File: src/rtl/spmv_result_packer.sv
// spmv_result_packer
//   Packs a stream of FP16 row results into 256-bit SRAM words (16 lanes per word)
//   and writes each word to consecutive 5-bit word addresses, wrapping modulo 32.
//
// Ports
//   i_clk         rising-edge clock
//   i_rst         synchronous active-high reset, highest priority
//   i_start       one-cycle pulse; begins a new result vector (honoured in IDLE/DONE only)
//   i_num_rows    rows expected in the vector, sampled on an accepted i_start
//   i_base_addr   first SRAM word address, sampled on an accepted i_start
//   i_valid       upstream row result valid
//   i_data        FP16 row result, stored unmodified
//   o_ready       packer accepts i_data this cycle (FILL only)
//   o_address     SRAM word address of the word being filled / written
//   o_wr_en       SRAM write strobe, one cycle per word
//   o_write_data  packed word during o_wr_en, zero otherwise
//   o_state       FSM state: 0 IDLE, 1 FILL, 2 WRITE, 3 DONE
//   o_count       rows accepted since the last start
//   o_done        all rows of the vector written
module spmv_result_packer (
  input  logic         i_clk,
  input  logic         i_rst,
  input  logic         i_start,
  input  logic [8:0]   i_num_rows,
  input  logic [4:0]   i_base_addr,
  input  logic         i_valid,
  input  logic [15:0]  i_data,
  output logic         o_ready,
  output logic [4:0]   o_address,
  output logic         o_wr_en,
  output logic [255:0] o_write_data,
  output logic [1:0]   o_state,
  output logic [8:0]   o_count,
  output logic         o_done
);

  localparam logic [1:0] StIdle  = 2'd0;
  localparam logic [1:0] StFill  = 2'd1;
  localparam logic [1:0] StWrite = 2'd2;
  localparam logic [1:0] StDone  = 2'd3;

  logic [1:0]   state_q, state_d;
  logic [8:0]   num_rows_q, num_rows_d;
  logic [4:0]   addr_q, addr_d;
  logic [8:0]   count_q, count_d;
  logic [3:0]   lane_q, lane_d;
  logic [255:0] buf_q, buf_d;

  always_comb begin
    state_d    = state_q;
    num_rows_d = num_rows_q;
    addr_d     = addr_q;
    count_d    = count_q;
    lane_d     = lane_q;
    buf_d      = buf_q;

    case (state_q)
      StIdle, StDone: begin
        if (i_start) begin
          num_rows_d = i_num_rows;
          addr_d     = i_base_addr;
          count_d    = 9'd0;
          lane_d     = 4'd0;
          buf_d      = '0;
          // An empty vector completes immediately without touching the SRAM.
          state_d    = (i_num_rows == 9'd0) ? StDone : StFill;
        end
      end

      StFill: begin
        if (i_valid) begin
          buf_d[{lane_q, 4'b0000} +: 16] = i_data;
          count_d = count_q + 9'd1;
          lane_d  = lane_q + 4'd1;
          if (lane_q == 4'd15 || count_d == num_rows_q) begin
            state_d = StWrite;
          end
        end
      end

      StWrite: begin
        buf_d   = '0;
        lane_d  = 4'd0;
        addr_d  = addr_q + 5'd1;  // natural 5-bit wrap gives modulo-32 addressing
        state_d = (count_q == num_rows_q) ? StDone : StFill;
      end

      default: state_d = StIdle;
    endcase
  end

  always_ff @(posedge i_clk) begin
    if (i_rst) begin
      state_q    <= StIdle;
      num_rows_q <= 9'd0;
      addr_q     <= 5'd0;
      count_q    <= 9'd0;
      lane_q     <= 4'd0;
      buf_q      <= '0;
    end else begin
      state_q    <= state_d;
      num_rows_q <= num_rows_d;
      addr_q     <= addr_d;
      count_q    <= count_d;
      lane_q     <= lane_d;
      buf_q      <= buf_d;
    end
  end

  // Outputs are decoded from registered state only; no input-to-output paths.
  always_comb begin
    o_ready      = (state_q == StFill);
    o_wr_en      = (state_q == StWrite);
    o_done       = (state_q == StDone);
    o_state      = state_q;
    o_count      = count_q;
    o_address    = addr_q;
    o_write_data = (state_q == StWrite) ? buf_q : '0;
  end

endmodule

File: config.mk
export PLATFORM = asap7
export DESIGN_NAME = spmv_result_packer
export DESIGN_NICKNAME = d
export VERILOG_FILES = /design/src/rtl/spmv_result_packer.sv
export SDC_FILE = /design/constraint.sdc
export NUM_CORES = 1
export LEC_CHECK = 0
export BUFFER_PORTS_ARGS = -buffer_cell BUFx2_ASAP7_75t_R
export CAP_MARGIN = 20
export CORE_ASPECT_RATIO = 0.7
export CORE_MARGIN = 1
export CORE_UTILIZATION = 45
export CORNER = WC
export DETAILED_ROUTE_END_ITERATION = 10
export PLACE_DENSITY = 0.83
export SETUP_SLACK_MARGIN = 10.0
export SLEW_MARGIN = 20
export SYNTH_ARGS = -nofsm -noshare
export SYNTH_HDL_FRONTEND = slang
export SYNTH_SLANG_ARGS = --single-unit
File: constraint.sdc
# times in ps, capacitances in fF
create_clock -name i_clk -period 420 [get_ports i_clk]
set_input_delay 84 -clock i_clk [delete_from_list [all_inputs] [get_ports i_clk]]
set_output_delay 84 -clock i_clk [all_outputs]
set_load 0.5 [all_outputs]
Word-level counts from Yosys, hierarchy flattened
Cells that the tools add are included.
{ "totals": {"register_bits": 285, "latch_bits": 0, "ram_bits": 0, "romBits": 0, "in_bits": 34, "output_inout_bits": 275, "wordCells": 51, "mem_count": 0} }
{ "classes": {"n_addsub": 4, "mul": 0, "div": 0, "magnitude_cmp": 0, "n_eq_ne": 9, "n_shift": 2, "mux": 19, "bitwise_logic": 0, "reduce_logical": 11} }
{ "ops": {"columns": ["operator", "count"], "rows": [
  ["$mux 256", 3],
  ["$pmux 256 s3", 1],
  ["$bwmux 256", 1],
  ["$shift 16x10->256 const A", 1],
  ["$shiftx 16x10->256", 1],
  ["$eq 9x9->1", 2],
  ["$mux 9", 2],
  ["$pmux 9 s2", 1],
  ["$pmux 4 s3", 1],
  ["$mux 2", 5],
  ["$neg 8->10", 1],
  ["$pmux 5 s2", 1],
  ["$add 9x1->9 const B", 1],
  ["$logic_not 9->1", 1],
  ["$mux 4", 2],
  ["$pmux 2 s3", 1],
  ["$reduce_and 2->1", 3],
  ["$reduce_and 3->1", 2],
  ["$add 5x1->5 const B", 1],
  ["$mux 5", 1],
  ["$add 4x1->4 const B", 1],
  ["$eq 2x2->1 const B", 2],
  ["$eq 4x4->1 const B", 1],
  ["$ne 2x2->1 const B", 2],
  ["other kinds (6)", 7]
]} }

Depth between registers and ports, before layout
Gate-level depths: netlist of the first run.
{ "logic_depth": {"word_depth": 6, "ltp_mapped": 9, "ltp_nobuf": 7} }

Worst setup path before layout of the first run
OpenSTA, ideal clock, no wires.
{ "synth_path": {"path_type": "flip-flop to flip-flop", "start": "register state_q[0], in the netlist o_state[0]", "end": "register buf_q[212]", "setup_ps": 28.3, "arrival_ps": 436.0, "required_ps": 391.7, "setup_slack_ps": -44.3, "path_stages_with_launch": 9, "path_buffers": 3, "synth_period_minus_slack_ps": 464.3, "path_cell_list": "DFFHQNx1 -> BUFx3 -> OR3x1 -> BUFx6f -> NAND2x2 -> AND4x2 -> BUFx3 -> AND3x1 -> OA21x2"} }
{ "synth_via": {"elab_chain_len": 4, "word_cells_on_any_way": 9, "classes_between": "eq/ne: 5; mux: 1; reduce/logical: 3"} }
{ "synth_rtl": {"columns": ["element", "line", "rtl"], "rows": [
  ["start: declaration", "42", "logic [1:0] state_q, state_d;"],
  ["start signal: assignment", "94", "state_q <= StIdle;"],
  ["start signal: assignment", "101", "state_q <= state_d;"],
  ["$eq 2x2->1 / $logic_not 2->1 (equally long branches)", "57", "case (state_q)"],
  ["$reduce_or 2->1", "57", null],
  ["$ne 2x2->1 (no source line)", null, null],
  ["$reduce_and 2->1 (no source line)", null, null],
  ["end signal: assignment", "106", "buf_q <= buf_d;"],
  ["end: declaration", "47", "logic [255:0] buf_q, buf_d;"]
]} }
Parallel ways exist; a longest one is shown, timed or not.
A chain may end at the register's enable or synchronous reset.

Worst setup path in the final report of the first run
{ "layout_path": {"start": "register state_q[0], in the netlist o_state[0]", "end": "output o_write_data[94]"} }
{ "layout_via": {"elab_chain_len": 2} }
{ "layout_rtl": {"columns": ["element", "line", "rtl"], "rows": [
  ["$eq 2x2->1", "118", "o_write_data = (state_q == StWrite) ? buf_q : '0;"],
  ["$mux 256", "118", null],
  ["end: declaration", "31", "output logic [255:0] o_write_data,"]
]} }
No other way between the ends.

==> run_results.csv, run 1 <==
group,metric,value,unit
outcome,run_status,"complete, but fails checks",
outcome,violations_in_the_final_reports,"setup timing",
worst_setup_path,worst-r2r-cell-count,10,
sta,final_critical_delay_including_setup_and_external_delays,531,ps
worst_setup_path,critPathSlowestCell,"DFFHQNx2_ASAP7_75t_R",
cts,cts_buffers,17,
cts,htreeDepth,1,
synthesis,yosys.area.top_type,"DFFHQNx1_ASAP7_75t_R",
synthesis,post_synth_instance_area,205,um2
sta,rsz0062_at_grt,"true",
placement,placedInstanceArea,230,um2
sta,timing_max_transition_violations_final,0,
sta,fin_hold_ws,7.51,ps
synthesis,ys_warn_count,1,
synthesis,synthesis.area_per_instance,0.131,um2
floorplanning,num_io_pins,309,
worst_setup_path,crit_path_frequent_cell,"BUFx6f_ASAP7_75t_R",
sta,final_critical_path_setup_slack,-111,ps
routing,drt-initial-drc-count,334,
hold_path,worstHoldPathType,"in2reg",
cts,path_clk_slew,26,ps
hold_path,hold_start,"i_base_addr[4]",
worst_setup_path,ff2ff_setup_slack,-60,ps
cts,tritoncts_clock_tree,"built",
worst_setup_path,worstPathBufferInverterCount,5,
final_layout,layout.nets,1859,
placement,numPortBuffers,308,
floorplanning,core-area,446,um2
global_routing,grt_pass1_vias,14100,
worst_setup_path,path_cells,"BUFx6f > NAND2x2 > BUFx6f > BUFx12f > BUFx6f > NOR2x1 > BUFx2",
routing,detail_route.wirelength,5470,um
power,irDropWorstVdd,3.20,mV
power,pwr_density_cell,5410,nW/um2
final_layout,post_route_cells_drive_above_1_share,0.419,
final_layout,final_cell_mix,"BUFx2_ASAP7_75t_R (303), DFFHQNx1_ASAP7_75t_R (284), NOR2x1_ASAP7_75t_R (194), AND2x2_ASAP7_75t_R (166), OAI22x1_ASAP7_75t_R (160)",
cts,buffers_from_clock_root_to_sink_at_most,3,
synthesis,synth-seq-cells,285,
sta,worst_slew_pin_slew,178,ps
worst_setup_path,worst_r2r_startpoint,"o_state[0]",
synthesis,ys_async_sr_fraction,0,
routing,final_antenna_net_count,0,
final_layout,area_growth_syn_to_layout,20.1,%
worst_setup_path,crit_fanout,9,
sta,skew,12.7,ps
final_layout,post_layout_nonfiller_instances,1998,
synthesis,netlist-cell-type-count,38,
worst_setup_path,slowest_delay,97,ps
sta,timing.final.hold_violations,0,
worst_setup_path,crit-reg2reg-capture,"o_count[1]",
cts,cts.root.buffer_cell,"BUFx8_ASAP7_75t_R",
floorplanning,starting_density_of_the_core,0.459,
synthesis,synthesis.nets,1593,
run,timing.max_cap.violations,0,
synthesis,synth_sequential_area_ratio,0.405,
synthesis,post_synth_inst_count,1559,
hold_path,min_delay_worst_endpoint,"o_address[4]",
worst_setup_path,worst_setup_path_end_kind,"primary output",
worst_setup_path,timing.critical_path.required,336,ps
sta,period_share,1.27,
global_routing,globalRouteTotalUtil,0.115,
final_layout,diodes,0,
global_routing,grt_first_pass_wirelength,7940,um
final_layout,layout.cells.most_common,"BUFx2_ASAP7_75t_R",
worst_setup_path,start_kind,"flip-flop",
floorplanning,die_area,546,um2
synthesis,synth-main-ff-cell,"DFFHQNx1_ASAP7_75t_R",
global_routing,maximum_number_of_pins_on_one_net_before_global_route_repair,56,
worst_setup_path,timing_worst_setup_path_type,"reg2out",
routing,post_drt_via_cell_ratio,7.83,
routing,average_wire_length_per_cell_after_detail_routing,2.74,um
floorplanning,dieWidth,27.5,um
routing,detail_route.drc_violations,0,
cts,clock_sinks,285,
placement,dp_cells,1948,
sta,finalSetupViolCount,541,
sta,slew-limit-headroom,0.444,
worst_setup_path,critPathTopFamily,"buffers and inverters",
sta,fmax,1880,MHz
sta,setup-tns-final,-33283,ps
synthesis,yosys-top-cells-area,"DFFHQNx1_ASAP7_75t_R (41%), OAI22x1_ASAP7_75t_R (11%), NOR2x1_ASAP7_75t_R (10%)",
power,power.static_leakage,3680,nW
placement,dpl.hpwl,3900,um
routing,drt_pass1_iterations,4,
synthesis,synth_top_area_share,0.405,
routing,routed-via-count,15600,
floorplanning,num_rows,65,
floorplanning,die_y,19.9,um
worst_setup_path,cp_data_arrival_time,447,ps
hold_path,hold_depth,3,
global_routing,congestion_overflow_gr,0,
final_layout,post-route-cell-area,246,um2
placement,place.gp.congestion,0.592,
cts,clk_latency,124,ps
state kept, by name (all words and copies together), names as in the netlist:
name        flops
buf_q         256
num_rows_q      9
o_count         9
o_address       5
lane_q          4
o_state         2
worst max path at each step:
stage | start | endpoint | slack [ps] | depth (start not counted)
4_1_cts | o_state[0] | o_write_data[203] | -110 | 6
5_1_grt | o_state[0] | o_write_data[94] | -126 | 7
2_1_floorplan | o_state[0] | buf_q[212] | -35 | 8
3_5_place_dp | o_state[0] | o_count[1] | -15 | 8
3_3_place_gp | o_count[2] | o_state[1] | -6 | 7
6_report | o_state[0] | o_write_data[94] | -111 | 7
cells in the mapped netlist (4+ instances only):
cell type	instances
AND2x2_ASAP7_75t_R	166
AND3x1_ASAP7_75t_R	80
AO21x1_ASAP7_75t_R	9
AO32x1_ASAP7_75t_R	48
AOI21x1_ASAP7_75t_R	39
BUFx2_ASAP7_75t_R	178
BUFx3_ASAP7_75t_R	20
BUFx6f_ASAP7_75t_R	10
DFFHQNx1_ASAP7_75t_R	285
INVx1_ASAP7_75t_R	76
NAND2x1_ASAP7_75t_R	67
NOR2x1_ASAP7_75t_R	238
OA211x2_ASAP7_75t_R	14
OA21x2_ASAP7_75t_R	22
OAI21x1_ASAP7_75t_R	10
OAI22x1_ASAP7_75t_R	160
OR3x1_ASAP7_75t_R	64
OR4x1_ASAP7_75t_R	25
OR5x1_ASAP7_75t_R	4
XNOR2x2_ASAP7_75t_R	6
XOR2x2_ASAP7_75t_R	10
per-stage QoR:
| step | setup slack [ps] | util | total power [mW] |
|---|---|---|---|
| floorplan | -35.4 | - | 0.808 |
| detailed placement | -14.9 | 0.516 | 0.842 |
| finish | -111 | 0.551 | 1.33 |
| global placement | -5.54 | 0.516 | 0.841 |
| CTS | -110 | 0.537 | 1.32 |
| global route | -126 | 0.551 | 1.36 |
kinds of logic (layout without fill, tap and decap cells):
family,count (synthesis),in the layout,synth area share
flip-flops,285,285,0.405
XOR/XNOR,16,16,0.0125
adder cells (fa/ha/maj),2,2,0.00128
AO/OA/AOI/OAI,310,310,0.198
buffers and inverters,289,565,0.0971
AND/OR/NAND/NOR,657,657,0.286
tightest hold or removal path: stages:
cell and delay (ps):
BUFx2_ASAP7_75t_R 26, OAI22x1_ASAP7_75t_R 18, AOI211x1_ASAP7_75t_R 24
power by group:
| group | total [mW] | internal, mW | leakage [nW] | switching [mW] |
|---|---|---|---|---|
| Clock | 0.489 | 0.265 | 149 | 0.224 |
| Sequential | 0.648 | 0.642 | 719 | 0.00557 |
| Combinational | 0.193 | 0.0691 | 2810 | 0.121 |
| Total | 1.33 | 0.976 | 3680 | 0.351 |
layout make-up:
cell class | instances | area (um2)
clock inverter | 4 | 0.379
sequential | 285 | 83.1
tap | 163 | 4.75
inverter | 80 | 3.66
timing repair buffer | 456 | 42.4
multi-input combinational | 985 | 105
fill | 2135 | 200
clock buffer | 25 | 6.68
layer usage:
| layer | global-route usage | part of all wire | wire, um | vias to the layer above |
|---|---|---|---|---|
| M3 | 0.230 | 0.48 | 2600 | 1208 |
| M6 | 0 | 0 | 0 | 0 |
| M1 | - | - | - | 5744 |
| M7 | 0 | 0 | 0 | - |
| M4 | 0.0322 | 0.11 | 619 | 254 |
| M5 | 0.0271 | 0.046 | 254 | 2 |
| M2 | 0.269 | 0.36 | 1990 | 8434 |
repair_timing:
action | 4_1_cts | 5_1_grt
setup buffers | 5 | 8
hold buffers | 1 | 0
resized for setup | 34 | 122
gates cloned | 1 | 6
pin swaps | 1 | 1
setup endpoints to repair | 514 | 545
endpoints found under the hold margin | 1 | 0
Note: power is estimated with default switching activity, not from simulation.
==> run 2, diff against run 1 <==
--- a/config.mk
+++ b/config.mk
@@ -13,4 +13,6 @@
 export CORNER = WC
 export DETAILED_ROUTE_END_ITERATION = 10
+export GPL_TIMING_DRIVEN = 0
+export HOLD_SLACK_MARGIN = 10.0
 export PLACE_DENSITY = 0.83
 export SETUP_SLACK_MARGIN = 10.0
==> constraint.sdc (replaced) <==
# times in ps, capacitances in fF
create_clock -name i_clk -period 420 [get_ports i_clk]
set_input_delay 63 -clock i_clk [delete_from_list [all_inputs] [get_ports i_clk]]
set_output_delay 63 -clock i_clk [all_outputs]
set_load 0.5 [all_outputs]
==> run 2 against run 1 <==
  * The flow still finishes with violations (setup timing)
  * Design area up 13%
  * Fmax up 4.2%
  * Via count up 9.0%
  * Combinational power up 39%
  * Critical endpoint is now o_write_data[160]
  * Die area unchanged
  * Sequential power about the same
==> run_results.csv, run 2 (synthesis gave the netlist of run 1 again) <==
group,metric,value,unit
worst_setup_path,crit_fanout,6,
sta,worst_slew_pin_slew,197,ps
global_routing,congestion_overflow_gr,0,
floorplanning,starting_density_of_the_core,0.459,
worst_setup_path,worst-r2r-cell-count,11,
cts,tritoncts_clock_tree,"built",
sta,slew-limit-headroom,0.383,
sta,timing.final.hold_violations,0,
placement,place.gp.congestion,0.598,
worst_setup_path,timing.critical_path.required,357,ps
global_routing,globalRouteTotalUtil,0.132,
floorplanning,die_y,19.9,um
cts,path_clk_slew,25,ps
routing,drt-initial-drc-count,366,
floorplanning,num_io_pins,309,
routing,routed-via-count,17100,
final_layout,diodes,0,
final_layout,post_route_cells_drive_above_1_share,0.549,
placement,placement.setup.worst_slack,-132,ps
floorplanning,dieWidth,27.5,um
power,pwr_density_cell,4990,nW/um2
run,timing.max_cap.violations,0,
outcome,violations_in_the_final_reports,"setup timing",
routing,detail_route.wirelength,6350,um
placement,numPortBuffers,291,
routing,average_wire_length_per_cell_after_detail_routing,2.92,um
sta,final_critical_path_setup_slack,-89.8,ps
sta,fmax,1960,MHz
floorplanning,core-area,446,um2
sta,finalSetupViolCount,535,
worst_setup_path,worst_setup_path_end_kind,"primary output",
final_layout,final_util,0.622,
final_layout,layout.cells.most_common,"BUFx2_ASAP7_75t_R",
sta,timing_max_transition_violations_final,0,
routing,detail_route.drc_violations,0,
worst_setup_path,critPathSlowestCell,"DFFHQNx1_ASAP7_75t_R",
floorplanning,num_rows,65,
global_routing,maximum_number_of_pins_on_one_net_before_global_route_repair,25,
placement,dp_cells,2013,
worst_setup_path,timing_worst_setup_path_type,"reg2out",
cts,cts.root.buffer_cell,"BUFx8_ASAP7_75t_R",
sta,period_share,1.21,
placement,dpl.hpwl,4390,um
cts,cts_buffers,17,
global_routing,grt_pass1_vias,15100,
worst_setup_path,cp_data_arrival_time,447,ps
worst_setup_path,crit-reg2reg-capture,"buf_q[217]",
hold_path,hold_depth,4,
hold_path,worstHoldPathType,"in2reg",
outcome,run_status,"complete, but fails checks",
sta,final_critical_delay_including_setup_and_external_delays,510,ps
final_layout,regMostFlops,"buf_q",
final_layout,area_growth_syn_to_layout,35.4,%
power,power.static_leakage,4520,nW
routing,final_antenna_net_count,0,
floorplanning,die_area,546,um2
cts,buffers_from_clock_root_to_sink_at_most,3,
final_layout,final_cell_mix,"BUFx2_ASAP7_75t_R (294), DFFHQNx1_ASAP7_75t_R (285), BUFx3_ASAP7_75t_R (222), NOR2x2_ASAP7_75t_R (186), AND2x2_ASAP7_75t_R (165)",
final_layout,post_layout_nonfiller_instances,2174,
routing,drt_pass1_iterations,4,
hold_path,min_delay_worst_endpoint,"o_address[4]",
cts,clock_sinks,285,
final_layout,largest_register_ff_count,256,
final_layout,layout.nets,2035,
sta,skew,12.9,ps
power,irDropWorstVdd,2.68,mV
global_routing,grt_first_pass_wirelength,8950,um
worst_setup_path,slowest_delay,85,ps
worst_setup_path,worstPathBufferInverterCount,5,
worst_setup_path,path_cells,"BUFx3 > NAND2x2 > BUFx6f > BUFx12f > BUFx12f > NOR2x2 > BUFx3",
worst_setup_path,critPathTopFamily,"buffers and inverters",
hold_path,hold_start,"i_base_addr[4]",
sta,rsz0062_at_grt,"true",
worst_setup_path,ff2ff_setup_slack,-88,ps
worst_setup_path,worst_r2r_startpoint,"o_state[1]",
cts,htreeDepth,1,
worst_setup_path,start_kind,"flip-flop",
cts,clk_latency,126,ps
routing,post_drt_via_cell_ratio,7.85,
run 2: cell types whose count changed in the layout (fill, tap and decap cells not counted), sizes merged:
cell | before | now
CKINVDC | 0 | 1
BUF | 481 | 654
INV | 84 | 86
run 2: worst max path at each step:
stage	to	start	cells after the start
floorplan	buf_q[212]	o_state[0]	8
global placement	o_write_data[160]	o_state[1]	8
detailed placement	o_write_data[160]	o_state[1]	8
CTS	o_write_data[143]	o_state[1]	8
global route	o_write_data[160]	o_state[0]	7
finish	o_write_data[160]	o_state[0]	7
run 2: tightest hold or removal path, stage by stage:
cell and delay, ps:
BUFx2_ASAP7_75t_R 24, BUFx2_ASAP7_75t_R 28, OAI22x1_ASAP7_75t_R 17, AOI211x1_ASAP7_75t_R 25
run 2: layout make-up:
cell class	instances	area, um2
buffer	207	23.1
clock buffer	22	5.88
clock inverter	7	0.875
fill	2052	169
inverter	80	3.72
multi-input combinational	985	114
sequential	285	83.1
tap	163	4.75
timing repair buffer	425	41.7
run 2: metrics by stage:
stage	hold WS (ps)	power (mW)	TNS [ps]	area, um2
3_5_place_dp	99.6	0.842	-28497	233
6_report	15.2	1.39	-32209	278
2_1_floorplan	73.3	0.807	-1903	207
3_3_place_gp	99.3	0.840	-27055	233
5_1_grt	11.0	1.41	-38478	278
4_1_cts	11.3	1.34	-28096	265
run 2: layer usage:
| layer | routed length, um | GRT usage |
|---|---|---|
| M7 | 0 | 0 |
| M4 | 851 | 0.0374 |
| M5 | 265 | 0.0282 |
| M3 | 2970 | 0.262 |
| M6 | 2 | 0 |
| M2 | 2260 | 0.315 |
run 2: power by group:
| group | switching [mW] | internal (mW) | total (mW) |
|---|---|---|---|
| sequential | 0.00547 | 0.642 | 0.648 |
| combinational | 0.151 | 0.115 | 0.269 |
| clock | 0.230 | 0.238 | 0.468 |
run 2: what timing repair did:
action                                  CTS  global route
resized for setup                       499           166
setup buffers                            36            56
cloned                                   21            13
endpoints found under the setup margin  528           541
pin swaps                                19            12
hold endpoints to repair                  7             0
hold buffers                              8             0
